## src/rtl/uart_top_rx.sv

```systemverilog
// uart_top_rx: receive half of the UART.
// Synchronises the serial line, finds the start edge, samples each bit at
// mid-period with a local baud down-counter, checks optional even parity and
// one or two stop bits, and pushes every completed byte into a show-ahead FIFO.
//
// Ports:
//   clk          system clock, rising edge
//   reset        asynchronous active-high reset
//   rx           serial line, idle high, asynchronous to clk
//   parity_sel   1 = even parity bit present
//   stop_sel     0 = one stop bit, 1 = two stop bits
//   baud_divisor clocks per bit period (values below 4 act as 4)
//   rd_en        pop the FIFO head (ignored when empty)
//   err_clr      clear all sticky error flags
//   rx_data      FIFO head byte, valid while rxfe = 0
//   rxfe / rxff  FIFO empty / full
//   rx_done      one-cycle pulse per completed frame
//   parity_err, frame_err, overrun_err  sticky error flags
module uart_top_rx #(
  parameter int unsigned DEPTH = 8
) (
  input  logic        clk,
  input  logic        reset,
  input  logic        rx,
  input  logic        parity_sel,
  input  logic        stop_sel,
  input  logic [11:0] baud_divisor,
  input  logic        rd_en,
  input  logic        err_clr,
  output logic [7:0]  rx_data,
  output logic        rxfe,
  output logic        rxff,
  output logic        rx_done,
  output logic        parity_err,
  output logic        frame_err,
  output logic        overrun_err
);

  localparam int unsigned CW = 12;
  localparam int unsigned AW = $clog2(DEPTH);
  localparam int unsigned PW = AW + 1;

  typedef enum logic [2:0] {
    S_IDLE,
    S_START,
    S_DATA,
    S_PARITY,
    S_STOP1,
    S_STOP2
  } state_t;

  // Line synchroniser and previous-sample register (all idle high)
  logic r_sync1;
  logic r_rx_s;
  logic r_rx_prev;

  always_ff @(posedge clk or posedge reset) begin
    if (reset) begin
      r_sync1   <= 1'b1;
      r_rx_s    <= 1'b1;
      r_rx_prev <= 1'b1;
    end else begin
      r_sync1   <= rx;
      r_rx_s    <= r_sync1;
      r_rx_prev <= r_rx_s;
    end
  end

  // Clamped bit period, half period for the start bit, full-period reload
  logic [CW-1:0] w_div;
  logic [CW-1:0] w_half;
  logic [CW-1:0] w_reload;
  logic          w_tick;
  logic          w_fall;

  state_t        r_state;
  logic [CW-1:0] r_cnt;
  logic [2:0]    r_bitcnt;
  logic [7:0]    r_shift;
  logic          r_par_en;
  logic          r_stop2;
  logic          r_par_bad;
  logic          r_frm_bad;
  logic          r_rx_done;

  assign w_div    = (baud_divisor < CW'(4)) ? CW'(4) : baud_divisor;
  assign w_half   = w_div >> 1;
  assign w_reload = w_div - CW'(1);
  assign w_tick   = (r_cnt == '0);
  assign w_fall   = r_rx_prev & ~r_rx_s;

  // Receive FSM; rx_done rises the cycle after the final stop sample while the
  // FSM is already back in IDLE, so a back-to-back start edge is not missed.
  always_ff @(posedge clk or posedge reset) begin
    if (reset) begin
      r_state   <= S_IDLE;
      r_cnt     <= '0;
      r_bitcnt  <= '0;
      r_shift   <= '0;
      r_par_en  <= 1'b0;
      r_stop2   <= 1'b0;
      r_par_bad <= 1'b0;
      r_frm_bad <= 1'b0;
      r_rx_done <= 1'b0;
    end else begin
      r_rx_done <= 1'b0;
      case (r_state)
        S_IDLE: begin
          if (w_fall) begin
            r_cnt     <= w_half;
            r_par_en  <= parity_sel;
            r_stop2   <= stop_sel;
            r_par_bad <= 1'b0;
            r_frm_bad <= 1'b0;
            r_state   <= S_START;
          end
        end
        S_START: begin
          if (!w_tick) begin
            r_cnt <= r_cnt - CW'(1);
          end else if (!r_rx_s) begin
            r_cnt    <= w_reload;
            r_bitcnt <= '0;
            r_state  <= S_DATA;
          end else begin
            // Line went back high before mid-bit: glitch, not a start bit
            r_state <= S_IDLE;
          end
        end
        S_DATA: begin
          if (!w_tick) begin
            r_cnt <= r_cnt - CW'(1);
          end else begin
            r_shift  <= {r_rx_s, r_shift[7:1]};
            r_cnt    <= w_reload;
            r_bitcnt <= r_bitcnt + 3'd1;
            if (r_bitcnt == 3'd7) begin
              r_state <= r_par_en ? S_PARITY : S_STOP1;
            end
          end
        end
        S_PARITY: begin
          if (!w_tick) begin
            r_cnt <= r_cnt - CW'(1);
          end else begin
            r_par_bad <= (^r_shift) ^ r_rx_s;
            r_cnt     <= w_reload;
            r_state   <= S_STOP1;
          end
        end
        S_STOP1: begin
          if (!w_tick) begin
            r_cnt <= r_cnt - CW'(1);
          end else begin
            r_frm_bad <= ~r_rx_s;
            if (r_stop2) begin
              r_cnt   <= w_reload;
              r_state <= S_STOP2;
            end else begin
              r_rx_done <= 1'b1;
              r_state   <= S_IDLE;
            end
          end
        end
        S_STOP2: begin
          if (!w_tick) begin
            r_cnt <= r_cnt - CW'(1);
          end else begin
            r_frm_bad <= r_frm_bad | ~r_rx_s;
            r_rx_done <= 1'b1;
            r_state   <= S_IDLE;
          end
        end
        default: r_state <= S_IDLE;
      endcase
    end
  end

  // Show-ahead FIFO with one extra pointer bit to tell full from empty
  logic [7:0]    r_mem [DEPTH];
  logic [PW-1:0] r_wr_ptr;
  logic [PW-1:0] r_rd_ptr;
  logic          w_empty;
  logic          w_full;
  logic          w_pop;
  logic          w_wr;
  logic          w_ovr;

  assign w_empty = (r_wr_ptr == r_rd_ptr);
  assign w_full  = (r_wr_ptr[AW-1:0] == r_rd_ptr[AW-1:0]) &&
                   (r_wr_ptr[AW] != r_rd_ptr[AW]);
  assign w_pop   = rd_en & ~w_empty;
  // A pop in the same cycle frees the slot, so a full FIFO still accepts
  assign w_wr    = r_rx_done & (~w_full | w_pop);
  assign w_ovr   = r_rx_done & w_full & ~rd_en;

  always_ff @(posedge clk or posedge reset) begin
    if (reset) begin
      r_wr_ptr <= '0;
      r_rd_ptr <= '0;
    end else begin
      if (w_wr) begin
        r_wr_ptr <= r_wr_ptr + PW'(1);
      end
      if (w_pop) begin
        r_rd_ptr <= r_rd_ptr + PW'(1);
      end
    end
  end

  always_ff @(posedge clk) begin
    if (w_wr) begin
      r_mem[r_wr_ptr[AW-1:0]] <= r_shift;
    end
  end

  // Sticky error flags: a new event wins over a simultaneous clear
  logic r_parity_err;
  logic r_frame_err;
  logic r_overrun_err;

  always_ff @(posedge clk or posedge reset) begin
    if (reset) begin
      r_parity_err  <= 1'b0;
      r_frame_err   <= 1'b0;
      r_overrun_err <= 1'b0;
    end else begin
      r_parity_err  <= (r_rx_done & r_par_bad) | (r_parity_err & ~err_clr);
      r_frame_err   <= (r_rx_done & r_frm_bad) | (r_frame_err & ~err_clr);
      r_overrun_err <= w_ovr | (r_overrun_err & ~err_clr);
    end
  end

  assign rx_data     = w_empty ? 8'h00 : r_mem[r_rd_ptr[AW-1:0]];
  assign rxfe        = w_empty;
  assign rxff        = w_full;
  assign rx_done     = r_rx_done;
  assign parity_err  = r_parity_err;
  assign frame_err   = r_frame_err;
  assign overrun_err = r_overrun_err;

endmodule

```

## config.mk

```make
export PLATFORM = ihp-sg13g2
export DESIGN_NAME = uart_top_rx
export DESIGN_NICKNAME = d
export VERILOG_FILES = /design/src/rtl/uart_top_rx.sv
export SDC_FILE = /design/constraint.sdc
export NUM_CORES = 1
export LEC_CHECK = 0
export ABC_CLOCK_PERIOD_IN_PS = 3600
export BUFFER_PORTS_ARGS = -buffer_cell sg13g2_buf_2
export CAP_MARGIN = 25
export CORE_MARGIN = 30
export CORE_UTILIZATION = 49
export DETAILED_ROUTE_END_ITERATION = 10
export GPL_TIMING_DRIVEN = 1
export PLACE_DENSITY = 0.68
export SLEW_MARGIN = 10
export SYNTH_ARGS = -nofsm -noshare
export SYNTH_HDL_FRONTEND = slang
export SYNTH_SLANG_ARGS = --single-unit
```

## constraint.sdc

```tcl
create_clock -name clk -period 3.6 [get_ports clk]
set_input_delay 0.18 -clock clk [delete_from_list [all_inputs] [get_ports clk]]
set_output_delay 0.18 -clock clk [all_outputs]
set_load 0.1 [all_outputs]
```

==> results of run 1 <==
timing repair:
item / CTS / global route
gates resized for setup: 0 / 0
endpoints found under the hold margin: 1 / 0
hold buffers: 1 / 0
cell usage after synthesis (3+ instances only):
cell / instances / area (um2)
buf_2: 12 / 108.9
dfrbpq_1: 109 / 5340
and2_1: 9 / 81.65
buf_1: 26 / 188.7
or2_1: 6 / 54.43
xor2_1: 6 / 87.09
mux2_1: 75 / 1361
nor2b_1: 17 / 154.2
nor3_1: 22 / 199.6
a221oi_1: 9 / 130.6
nand2b_1: 8 / 72.58
nor4_2: 5 / 108.9
nand3_1: 15 / 136.1
or4_1: 4 / 58.06
nor2_1: 24 / 174.2
buf_4: 6 / 87.09
nand4_1: 4 / 43.55
a22oi_1: 7 / 75.94
nand3b_1: 4 / 50.80
inv_1: 20 / 108.9
buf_8: 3 / 70.76
o21ai_1: 36 / 326.6
nand2_1: 20 / 145.2
xnor2_1: 18 / 261.3
mux4_1: 16 / 609.6
nor4_1: 10 / 108.9
nor2_2: 3 / 32.66
a21oi_1: 26 / 235.9
or3_1: 4 / 50.80
logic make-up (layout without fill, tap and decap cells):
logic type      count (synthesis)  count (layout)
compound gates                 80              80
xor+xnor                       24              24
buf+inv                        67             109
flops                         109             109
mux                            91              91
other cells                     1              64
simple gates                  159             159
worst paths after layout:
path	slack [ns]	start	endpoint	cells after the start
max in group asynchronous	2.90	reset	r_state[1]	4
setup / recovery	1.38	r_cnt[7]	r_cnt[9]	9
min in group asynchronous	0.16	reset	parity_err	2
hold / removal	0.05	err_clr	overrun_err	2
setup reg to reg	1.38	r_cnt[7]	r_cnt[9]	9
hold reg to reg	0.19	r_sync1	r_rx_s	0
sequential cells by signal, summed over array words and instances, names as in the netlist:
register     cells
r_mem           64
r_cnt           12
r_shift          8
r_rd_ptr         4
r_wr_ptr         4
r_bitcnt         3
r_state          3
frame_err        1
overrun_err      1
parity_err       1
r_frm_bad        1
r_par_bad        1
r_par_en         1
r_rx_prev        1
r_rx_s           1
r_stop2          1
r_sync1          1
rx_done          1
layer usage:
layer	up-vias	routed length, um	global-route usage	part of all wire
Metal4	0	432	0.0008268	0.025
Metal3	84	8226	0.09659	0.47
Metal1	2136	-	-	-
Metal2	1852	8858	0.1320	0.51
Metal5	-	0	0	0
worst reg2reg max path, stage delays in order (launching register included):
cell and delay, ns:
dfrbpq_1 0.21, nor4_2 0.27, nand4_1 0.48, nor4_2 0.25, or3_2 0.22, buf_1 0.15, buf_1 0.18, buf_1 0.20
o21ai_1 0.11, o21ai_1 0.05
cell type report:
class                   count  share of cell area
clock buffers              17             0.06304
clock inverters             3            0.001374
inverters                  20            0.009159
multi-input cells         354              0.3903
flip-flops and latches    109              0.4492
tie cells                  64             0.03908
repair buffers             69             0.04778
power by group through the flow:
stage               sequential, mW  combinational (mW)  clock (mW)
detailed placement            1.94               0.790           0
finish                        1.92               0.803       0.994
global route                  1.93               0.874        1.05
floorplan                     1.87               0.736           0
CTS                           1.92               0.797        1.01
global placement              1.93               0.789           0
==> impl_metrics.yaml, run 1 <==
finish:
  multi_input_area_mm2: 0.004639
  syn2layout_area_growth_pct: 12.66
  drive_gt1_frac: 0.09119
  final_common_cell: "dfrbpq_1"
  final_cell_mix: "dfrbpq_1 (109), mux2_1 (75), tiehi (64)"
  fin_cells: 636
  fin_nets: 654
  fill_cells: 1075
  design_area_mm2: 0.01189
  regArea_mm2: 0.005340
  final_core_util: 0.5652
  diodes: 0
synthesis:
  synth-main-ff-cell: "dfrbpq_1"
  synth_xor_area_frac: 0.03302
  ys_seq_elements: 109
  synth_mux_area_frac: 0.1868
  synth_warnings: 1
  synth-seq-area-share: 0.5061
  synth_cells: 531
  synth-simple-area-share: 0.1446
  syn_area_per_cell_um2: 19.87
  synth_comb_area_leader: "multiplexers"
  synth_cell_types: 34
  synth_compound_area_frac: 0.07530
  synthesis.area_mm2: 0.01055
power:
  p_clk_frac: 0.267
  power_mw: 3.718
  leakagePower_nw: 645.3
  cellInternalPower_mw: 2.886
  p_switching_mw: 0.8312
  combPwrFrac: 0.216
  p_seq_frac: 0.517
  p_per_area_mw_per_mm2: 312.8
  peakVddDrop_mv: 6.285
  swShare: 0.2236
route:
  wire_per_inst_um: 27.54
  vias_per_cell: 6.403
  drc: 0
  drt-total-wl_mm: 17.52
  num_vias: 4072
  ant_nets: 0
  first_iter_violations: 215
  firstDrtPassIters: 4
timing:
  min_period_ns: 2.225
  rsz0062_at_grt: "false"
  fin_skew_ns: 0.003931
  drv_fanout: 1
  slew_headroom: 0.5431
  setup_ws_ns: 1.375
  fmax_mhz: 449.5
  setup-tns-final_ns: 0
  setup-violations-final: 0
  worst_pin_slew_ns: 1.146
  timing.final.crit_share: 0.6180
  whs_ns: 0.05178
  maxSlewViolCount: 0
  hold_viol: 0
clocking:
  cts_root_buf: "buf_8"
  cts_buffer_depth: 2
  insertion_delay_ns: 0.29
  cts_made_buffers: 17
  htreeDepth: 4
  clkSlewWorstSetupHoldPaths_ns: 0.03
  cts_tree: "built"
  clock-sinks: 109
  post_cts.repair.setup_buffers: 0
grt:
  grt_max_degree: 17
  grt_pass1_vias: 4357
  grt_pass1_wl_mm: 28.18
  antenna_found_initial: 0
  track_usage: 0.05645
  grt_overflow: 0
worst_setup_path:
  critPathRequiredTime_ns: 3.76
  start_kind: "register"
  crit_path_end_kind: "register"
  cp_common_cell: "buf_1"
  critPathMaxFanout: 8
  crit_family: "simple AND/OR/NAND/NOR gates"
  path_buf_inv: 3
  cp.arrival_ns: 2.39
  critical-path-max-stage-delay_ns: 0.48
  slowest_stage: "nand4_1"
  path_class: "reg2reg"
  crit_chain: "nor4_2 -> nand4_1 -> nor4_2 -> or3_2 -> buf_1 -> buf_1 -> buf_1 -> o21ai_1 -> o21ai_1"
floorplan:
  dieArea_mm2: 0.04274
  dieHeight_um: 206.7
  rows: 38
  ioPinCount: 33
  die_w_um: 206.7
  tap_cells: 0
  fp.coreArea_mm2: 0.02103
  start_util: 0.5017
place:
  gp_routability_congestion: 0.4980
  io_buffers: 32
  place_hpwl_mm: 13.52
  dp_slack_ns: 1.427
  placed_area_mm2: 0.01110
  placed_cells: 615
run_status:
  status: "finished with violations"
  violations: "fanout limit"
job:
  drv_cap: 0
min_path:
  worstHoldPathType: "in2reg"
Note: power is estimated with default switching activity, not from simulation.
==> inputs of run 2 (changes only) <==
--- a/config.mk
+++ b/config.mk
@@ -5,7 +5,8 @@
 export SDC_FILE = /design/constraint.sdc
 export NUM_CORES = 1
 export LEC_CHECK = 0
-export ABC_CLOCK_PERIOD_IN_PS = 3600
+export ABC_AREA = 1
+export ABC_CLOCK_PERIOD_IN_PS = 2200
 export BUFFER_PORTS_ARGS = -buffer_cell sg13g2_buf_2
 export CAP_MARGIN = 25
 export CORE_MARGIN = 30
==> constraint.sdc (replaced) <==
create_clock -name clk -period 2.2 [get_ports clk]
set_input_delay 0.11 -clock clk [delete_from_list [all_inputs] [get_ports clk]]
set_output_delay 0.11 -clock clk [all_outputs]
set_load 0.1 [all_outputs]
==> impl_metrics.yaml, run 2 <==
timing:
  slew_headroom: 0.8424
  maxSlewViolCount: 0
  hold_viol: 0
  worst_pin_slew_ns: 0.3952
  setup-violations-final: 0
  drv_fanout: 1
  setup-tns-final_ns: 0
  fmax_mhz: 524.3
  fin_skew_ns: 0.01323
  whs_ns: 0.05798
  rsz0062_at_grt: "false"
  min_period_ns: 1.907
  timing.final.crit_share: 0.8670
finish:
  largest_register_ffs: 64
  regArea_mm2: 0.005340
  syn2layout_area_growth_pct: 15.75
  fin_nets: 825
  drive_gt1_frac: 0.1214
  final_cell_mix: "nand2_1 (131), dfrbpq_1 (109), o21ai_1 (101)"
  final_common_cell: "nand2_1"
  fill_cells: 1153
  diodes: 0
  multi_input_area_mm2: 0.004427
worst_setup_path:
  critPathRequiredTime_ns: 2.09
  path_class: "reg2out"
  slowest_stage: "buf_2"
  start_kind: "register"
  critical-path-max-stage-delay_ns: 0.23
  cp.arrival_ns: 1.80
  cp_common_cell: "buf_1"
  crit_path_end_kind: "output port"
  critPathMaxFanout: 8
  crit_chain: "buf_1 -> buf_1 -> buf_1 -> mux2_1 -> a221oi_1 -> a221oi_1 -> buf_2"
clocking:
  clock-sinks: 109
  htreeDepth: 4
  clkSlewWorstSetupHoldPaths_ns: 0.03
  cts_root_buf: "buf_8"
  cts_made_buffers: 17
  insertion_delay_ns: 0.30
  cts_buffer_depth: 2
  cts_tree: "built"
  post_cts.repair.setup_buffers: 0
floorplan:
  fp.coreArea_mm2: 0.02089
  dieHeight_um: 205.7
  tap_cells: 0
  ioPinCount: 33
  dieArea_mm2: 0.04231
  start_util: 0.4978
  rows: 38
  die_w_um: 205.7
grt:
  grt_overflow: 0
  grt_use_metal3: 0.08728
  grt_busiest_layer: "Metal2"
  grt_pass1_vias: 4668
  track_usage: 0.05763
  use_metal2: 0.1500
  grt_util_metal4: 0
  grt_pass1_wl_mm: 28.94
  grt_max_degree: 17
  antenna_found_initial: 0
power:
  p_per_area_mw_per_mm2: 531.9
  peakVddDrop_mv: 7.109
  leakagePower_nw: 610.9
route:
  num_vias: 4699
  wire_per_inst_um: 22.38
  drt-total-wl_mm: 18.06
  firstDrtPassIters: 4
  first_iter_violations: 200
  ant_nets: 0
  vias_per_cell: 5.823
  drc: 0
min_path:
  worstHoldPathType: "in2reg"
place:
  gp_routability_congestion: 0.4963
  io_buffers: 32
  place_hpwl_mm: 13.83
job:
  drv_cap: 0
synthesis:
  synth_warnings: 1
  yosys-top-cells-count: "nand2_1 (131), dfrbpq_1 (109), o21ai_1 (101), inv_1 (53), nor2_1 (46)"
  synth-main-ff-cell: "dfrbpq_1"
  synthesis.area_mm2: 0.01040
  post-synth-top-count-cell: "nand2_1"
  ys_seq_elements: 109
  syn_area_per_cell_um2: 15.55
  synth_top_area_frac: 0.5134
  synth-seq-area-share: 0.5134
  yosys-top-cells-area: "dfrbpq_1 (51%), nand2_1 (9.1%), o21ai_1 (8.8%), nor2_1 (3.2%), xnor2_1 (3.2%)"
  synth_cells: 669
  yosys.area.top_type: "dfrbpq_1"
  synth_cell_types: 34
run_status:
  status: "finished with violations"
  violations: "fanout limit"
[run 2: cell types whose count changed after synthesis, moves of 7 or more]
cell     previous run  this run
buf_1              26        17
mux2_1             75        10
and2_1              9         1
nor3_1             22        14
nor2_2              3        11
nor2_1             24        46
o21ai_1            36       101
nand2_2             0        21
mux4_1             16         0
inv_1              20        53
nand2_1            20       131
nand3_1            15        22
[run 2: path summary, 6_finish.rpt]
path                        startpoint     endpoint  slack (ns)  depth (start not counted)
min reg2reg                    r_sync1       r_rx_s        0.20                          0
min                              rd_en  overrun_err        0.06                          4
max                        r_rd_ptr[0]   rx_data[5]        0.29                          7
min in group asynchronous        reset  r_wr_ptr[2]        0.12                          2
max in group asynchronous        reset     r_cnt[4]        1.44                          5
max reg2reg                   r_cnt[0]     r_cnt[0]        0.35                         14
[run 2: power by group]
group          switching [mW]  total, mW  internal [mW]
sequential              0.125       3.09           2.96
combinational            1.15       1.67          0.515
clock                   0.557       1.65           1.09
[run 2: repair_timing]
action / in CTS / in global routing
hold buffers: 4 / 0
hold endpoints to repair: 6 / 0
setup endpoints to repair: 0 / 0
gates resized for setup: 0 / 0
[run 2: kinds of logic after synthesis]
kind of cell	synth area share
multiplexers	0.01745
AO/OA/AOI/OAI	0.1420
flip-flops	0.5134
other	0.0006979
XOR/XNOR	0.03768
AND/OR/NAND/NOR	0.2285
buffers and inverters	0.06019
[run 2: final cells by class]
type | count | share of cell area
flip-flops and latches | 109 | 0.4436
multi-input cells | 474 | 0.3677
clock buffers | 17 | 0.06225
repair buffers | 85 | 0.06044
tie cells | 64 | 0.03858
inverters | 55 | 0.02607
clock inverters | 3 | 0.001356
[run 2: stage by stage]
step	cells	setup slack (ns)	total power, mW	utilization	instance area [um2]
2_1_floorplan	732	0.1414	4.424	-	10860
3_3_place_gp	783	0.4585	4.734	0.5365	11210
3_5_place_dp	783	0.3495	4.762	0.5365	11210
4_1_cts	807	0.2687	6.424	0.5763	12040
5_1_grt	807	0.1319	6.655	0.5763	12040
6_report	807	0.2925	6.403	0.5763	12040
[run 2: per-layer routing]
layer,part of all wire,wire length (um)
Metal2,0.56,10090
Metal3,0.42,7529
Metal4,0.024,434
Metal5,0.00066,12
[run 2: worst max-delay path: cells and delay by family, from the launching register on]
kind                   cells  cell delay [ns]
buffers and inverters      4             0.81
AO/OA/AOI/OAI              2             0.26
multiplexers               1             0.22
flip-flops                 1             0.21
==> inputs of run 3 (changes only) <==
--- a/config.mk
+++ b/config.mk
@@ -6,14 +6,14 @@
 export NUM_CORES = 1
 export LEC_CHECK = 0
 export ABC_AREA = 1
-export ABC_CLOCK_PERIOD_IN_PS = 2200
+export ABC_CLOCK_PERIOD_IN_PS = 1650
 export BUFFER_PORTS_ARGS = -buffer_cell sg13g2_buf_2
 export CAP_MARGIN = 25
 export CORE_MARGIN = 30
 export CORE_UTILIZATION = 49
 export DETAILED_ROUTE_END_ITERATION = 10
 export GPL_TIMING_DRIVEN = 1
-export PLACE_DENSITY = 0.68
+export PLACE_DENSITY = 0.71
 export SLEW_MARGIN = 10
 export SYNTH_ARGS = -nofsm -noshare
 export SYNTH_HDL_FRONTEND = slang
==> constraint.sdc (replaced) <==
create_clock -name clk -period 1.65 [get_ports clk]
set_input_delay 0.0825 -clock clk [delete_from_list [all_inputs] [get_ports clk]]
set_output_delay 0.0825 -clock clk [all_outputs]
set_load 0.1 [all_outputs]
==> impl_metrics.yaml, run 3 (synthesized netlist as in run 2, its figures left out) <==
run_status:
  violations: "fanout limit"
  status: "finished with violations"
power:
  leakagePower_nw: 587.7
  cellInternalPower_mw: 6.439
  swShare: 0.2890
  p_seq_frac: 0.453
  p_clk_frac: 0.243
  combPwrFrac: 0.304
  peakVddDrop_mv: 10.48
  p_switching_mw: 2.618
  p_per_area_mw_per_mm2: 714.2
worst_setup_path:
  critical-path-max-stage-delay_ns: 0.18
  crit_path_end_kind: "register"
  critPathRequiredTime_ns: 1.83
  cp.arrival_ns: 1.78
  crit_family: "simple AND/OR/NAND/NOR gates"
  crit_chain: "nor2_2 -> nand2_2 -> nor2_2 -> nand2_2 -> nor2_2 -> nand2_2 -> nor2_2 -> nand3_1 -> nor3_2 -> buf_2 -> buf_2 -> a21oi_2 -> a21oi_1 -> nand2_1 -> nand2_2 -> nand2_2"
  start_kind: "register"
  path_class: "reg2reg"
  critPathMaxFanout: 5
  cp_common_cell: "nand2_2"
  path_buf_inv: 2
  slowest_stage: "dfrbpq_2"
timing:
  fmax_mhz: 623.0
  timing.final.crit_share: 0.9728
  maxSlewViolCount: 0
  setup-violations-final: 0
  hold_viol: 0
  slew_headroom: 0.8770
  min_period_ns: 1.605
  worst_pin_slew_ns: 0.3084
  setup-tns-final_ns: 0
  fin_skew_ns: 0.007620
  drv_fanout: 1
  rsz0062_at_grt: "true"
place:
  placed_area_mm2: 0.01134
  place_hpwl_mm: 14.55
  gp_routability_congestion: 0.4635
  io_buffers: 32
finish:
  largest_register_ffs: 64
  final_cell_mix: "nand2_1 (122), dfrbpq_1 (106), o21ai_1 (101)"
  fill_cells: 1099
  final_common_cell: "nand2_1"
  diodes: 0
  syn2layout_area_growth_pct: 21.95
  drive_gt1_frac: 0.1731
  fin_nets: 867
  design_area_mm2: 0.01268
floorplan:
  dieArea_mm2: 0.04231
  start_util: 0.4978
  ioPinCount: 33
  dieHeight_um: 205.7
  fp.coreArea_mm2: 0.02089
  rows: 38
  tap_cells: 0
  die_w_um: 205.7
grt:
  track_usage: 0.06093
  grt_overflow: 0
  grt_pass1_vias: 4984
  grt_pass1_wl_mm: 30.64
  grt_max_degree: 17
  antenna_found_initial: 0
route:
  firstDrtPassIters: 4
  drt-total-wl_mm: 19.55
  wire_per_inst_um: 23.03
  drt-metal2-wl_mm: 10.92
  metal4_length_um: 376
  routed-wl-metal3_mm: 8.250
  first_iter_violations: 240
  num_vias: 4889
  drc: 0
  ant_nets: 0
  vias_per_cell: 5.759
  routed.top_layer: "Metal4"
clocking:
  cts_buffer_depth: 2
  clock-sinks: 109
  clkSlewWorstSetupHoldPaths_ns: 0.03
  insertion_delay_ns: 0.30
  cts_tree: "built"
  htreeDepth: 4
  cts_made_buffers: 17
  cts_root_buf: "buf_8"
min_path:
  worstHoldPathType: "in2async"
job:
  drv_cap: 0
## run 3: cell count changes in the layout (fill, tap and decap cells not counted), moves of 4 or more
cell / previous run / this run
buf_2: 37 / 42
nor2_2: 11 / 19
nor3_2: 3 / 7
buf_1: 43 / 64
buf_8: 1 / 12
nor2_1: 46 / 38
nand2_1: 131 / 122
buf_4: 1 / 6
nand2_2: 21 / 30
nor3_1: 14 / 10
## run 3: worst paths after layout
check	startpoint	end	slack [ns]	cells after the start
worst max-delay path	r_cnt[1]	r_cnt[10]	0.04	16
worst min-delay path	reset	r_cnt[5]	0.04	2
worst max register to register	r_cnt[1]	r_cnt[10]	0.04	16
worst min register to register	r_sync1	r_rx_s	0.19	0
max in group asynchronous	reset	r_wr_ptr[0]	1.11	4
min in group clk	rd_en	r_rd_ptr[0]	0.06	4
## run 3: what timing repair did
action	in CTS	in global routing
gates cloned	0	0
hold buffers	4	0
endpoints found under the setup margin	21	41
gates resized for setup	13	40
setup buffers	7	23
pin swaps	7	18
endpoints found under the hold margin	6	0
## run 3: area by class of cell
type | count | area (um2) | share of cell area
sequential | 109 | 5345 | 0.4215
multi-input combinational | 474 | 4523 | 0.3567
timing repair buffer | 127 | 1257 | 0.09914
clock buffer | 17 | 749.3 | 0.05908
tie | 64 | 464.5 | 0.03662
inverter | 55 | 326.6 | 0.02575
clock inverter | 3 | 16.33 | 0.001288
## run 3: worst register-to-register path, stage delays in order (launching register included)
cell,delay [ns]
dfrbpq_2,0.18
nor2_2,0.06
nand2_2,0.07
nor2_2,0.09
nand2_2,0.06
nor2_2,0.07
nand2_2,0.07
nor2_2,0.06
nand3_1,0.11
nor3_2,0.15
buf_2,0.13
buf_2,0.08
a21oi_2,0.10
a21oi_1,0.09
nand2_1,0.07
nand2_2,0.04
nand2_2,0.04
## run 3: layer usage
layer / up-vias / global-route usage
Metal1: 2586 / -
Metal2: 2225 / 0.1528
Metal3: 78 / 0.09682
Metal4: 0 / 0
Metal5: - / 0
## run 3: power by group through the flow
stage	combinational [mW]	clock, mW	sequential, mW
2_1_floorplan	1.93	0	4.08
3_3_place_gp	2.32	0	4.11
3_5_place_dp	2.34	0	4.12
4_1_cts	2.47	2.23	4.09
5_1_grt	2.97	2.32	4.12
6_report	2.75	2.20	4.10
## run 3: per-stage QoR
step | instances | util | setup slack (ns) | hold WS [ns] | total power [mW]
final | 849 | 0.6071 | 0.04491 | 0.03913 | 9.057
after global routing | 849 | 0.6071 | -0.07579 | 0.02305 | 9.413
after CTS | 826 | 0.5895 | 0.0008662 | 0.02196 | 8.783
after detailed placement | 795 | 0.5429 | -0.03099 | 0.1871 | 6.455
after global placement | 795 | 0.5429 | 0.03188 | 0.1856 | 6.422
after floorplan | 732 | - | -0.09258 | 0.1333 | 6.009
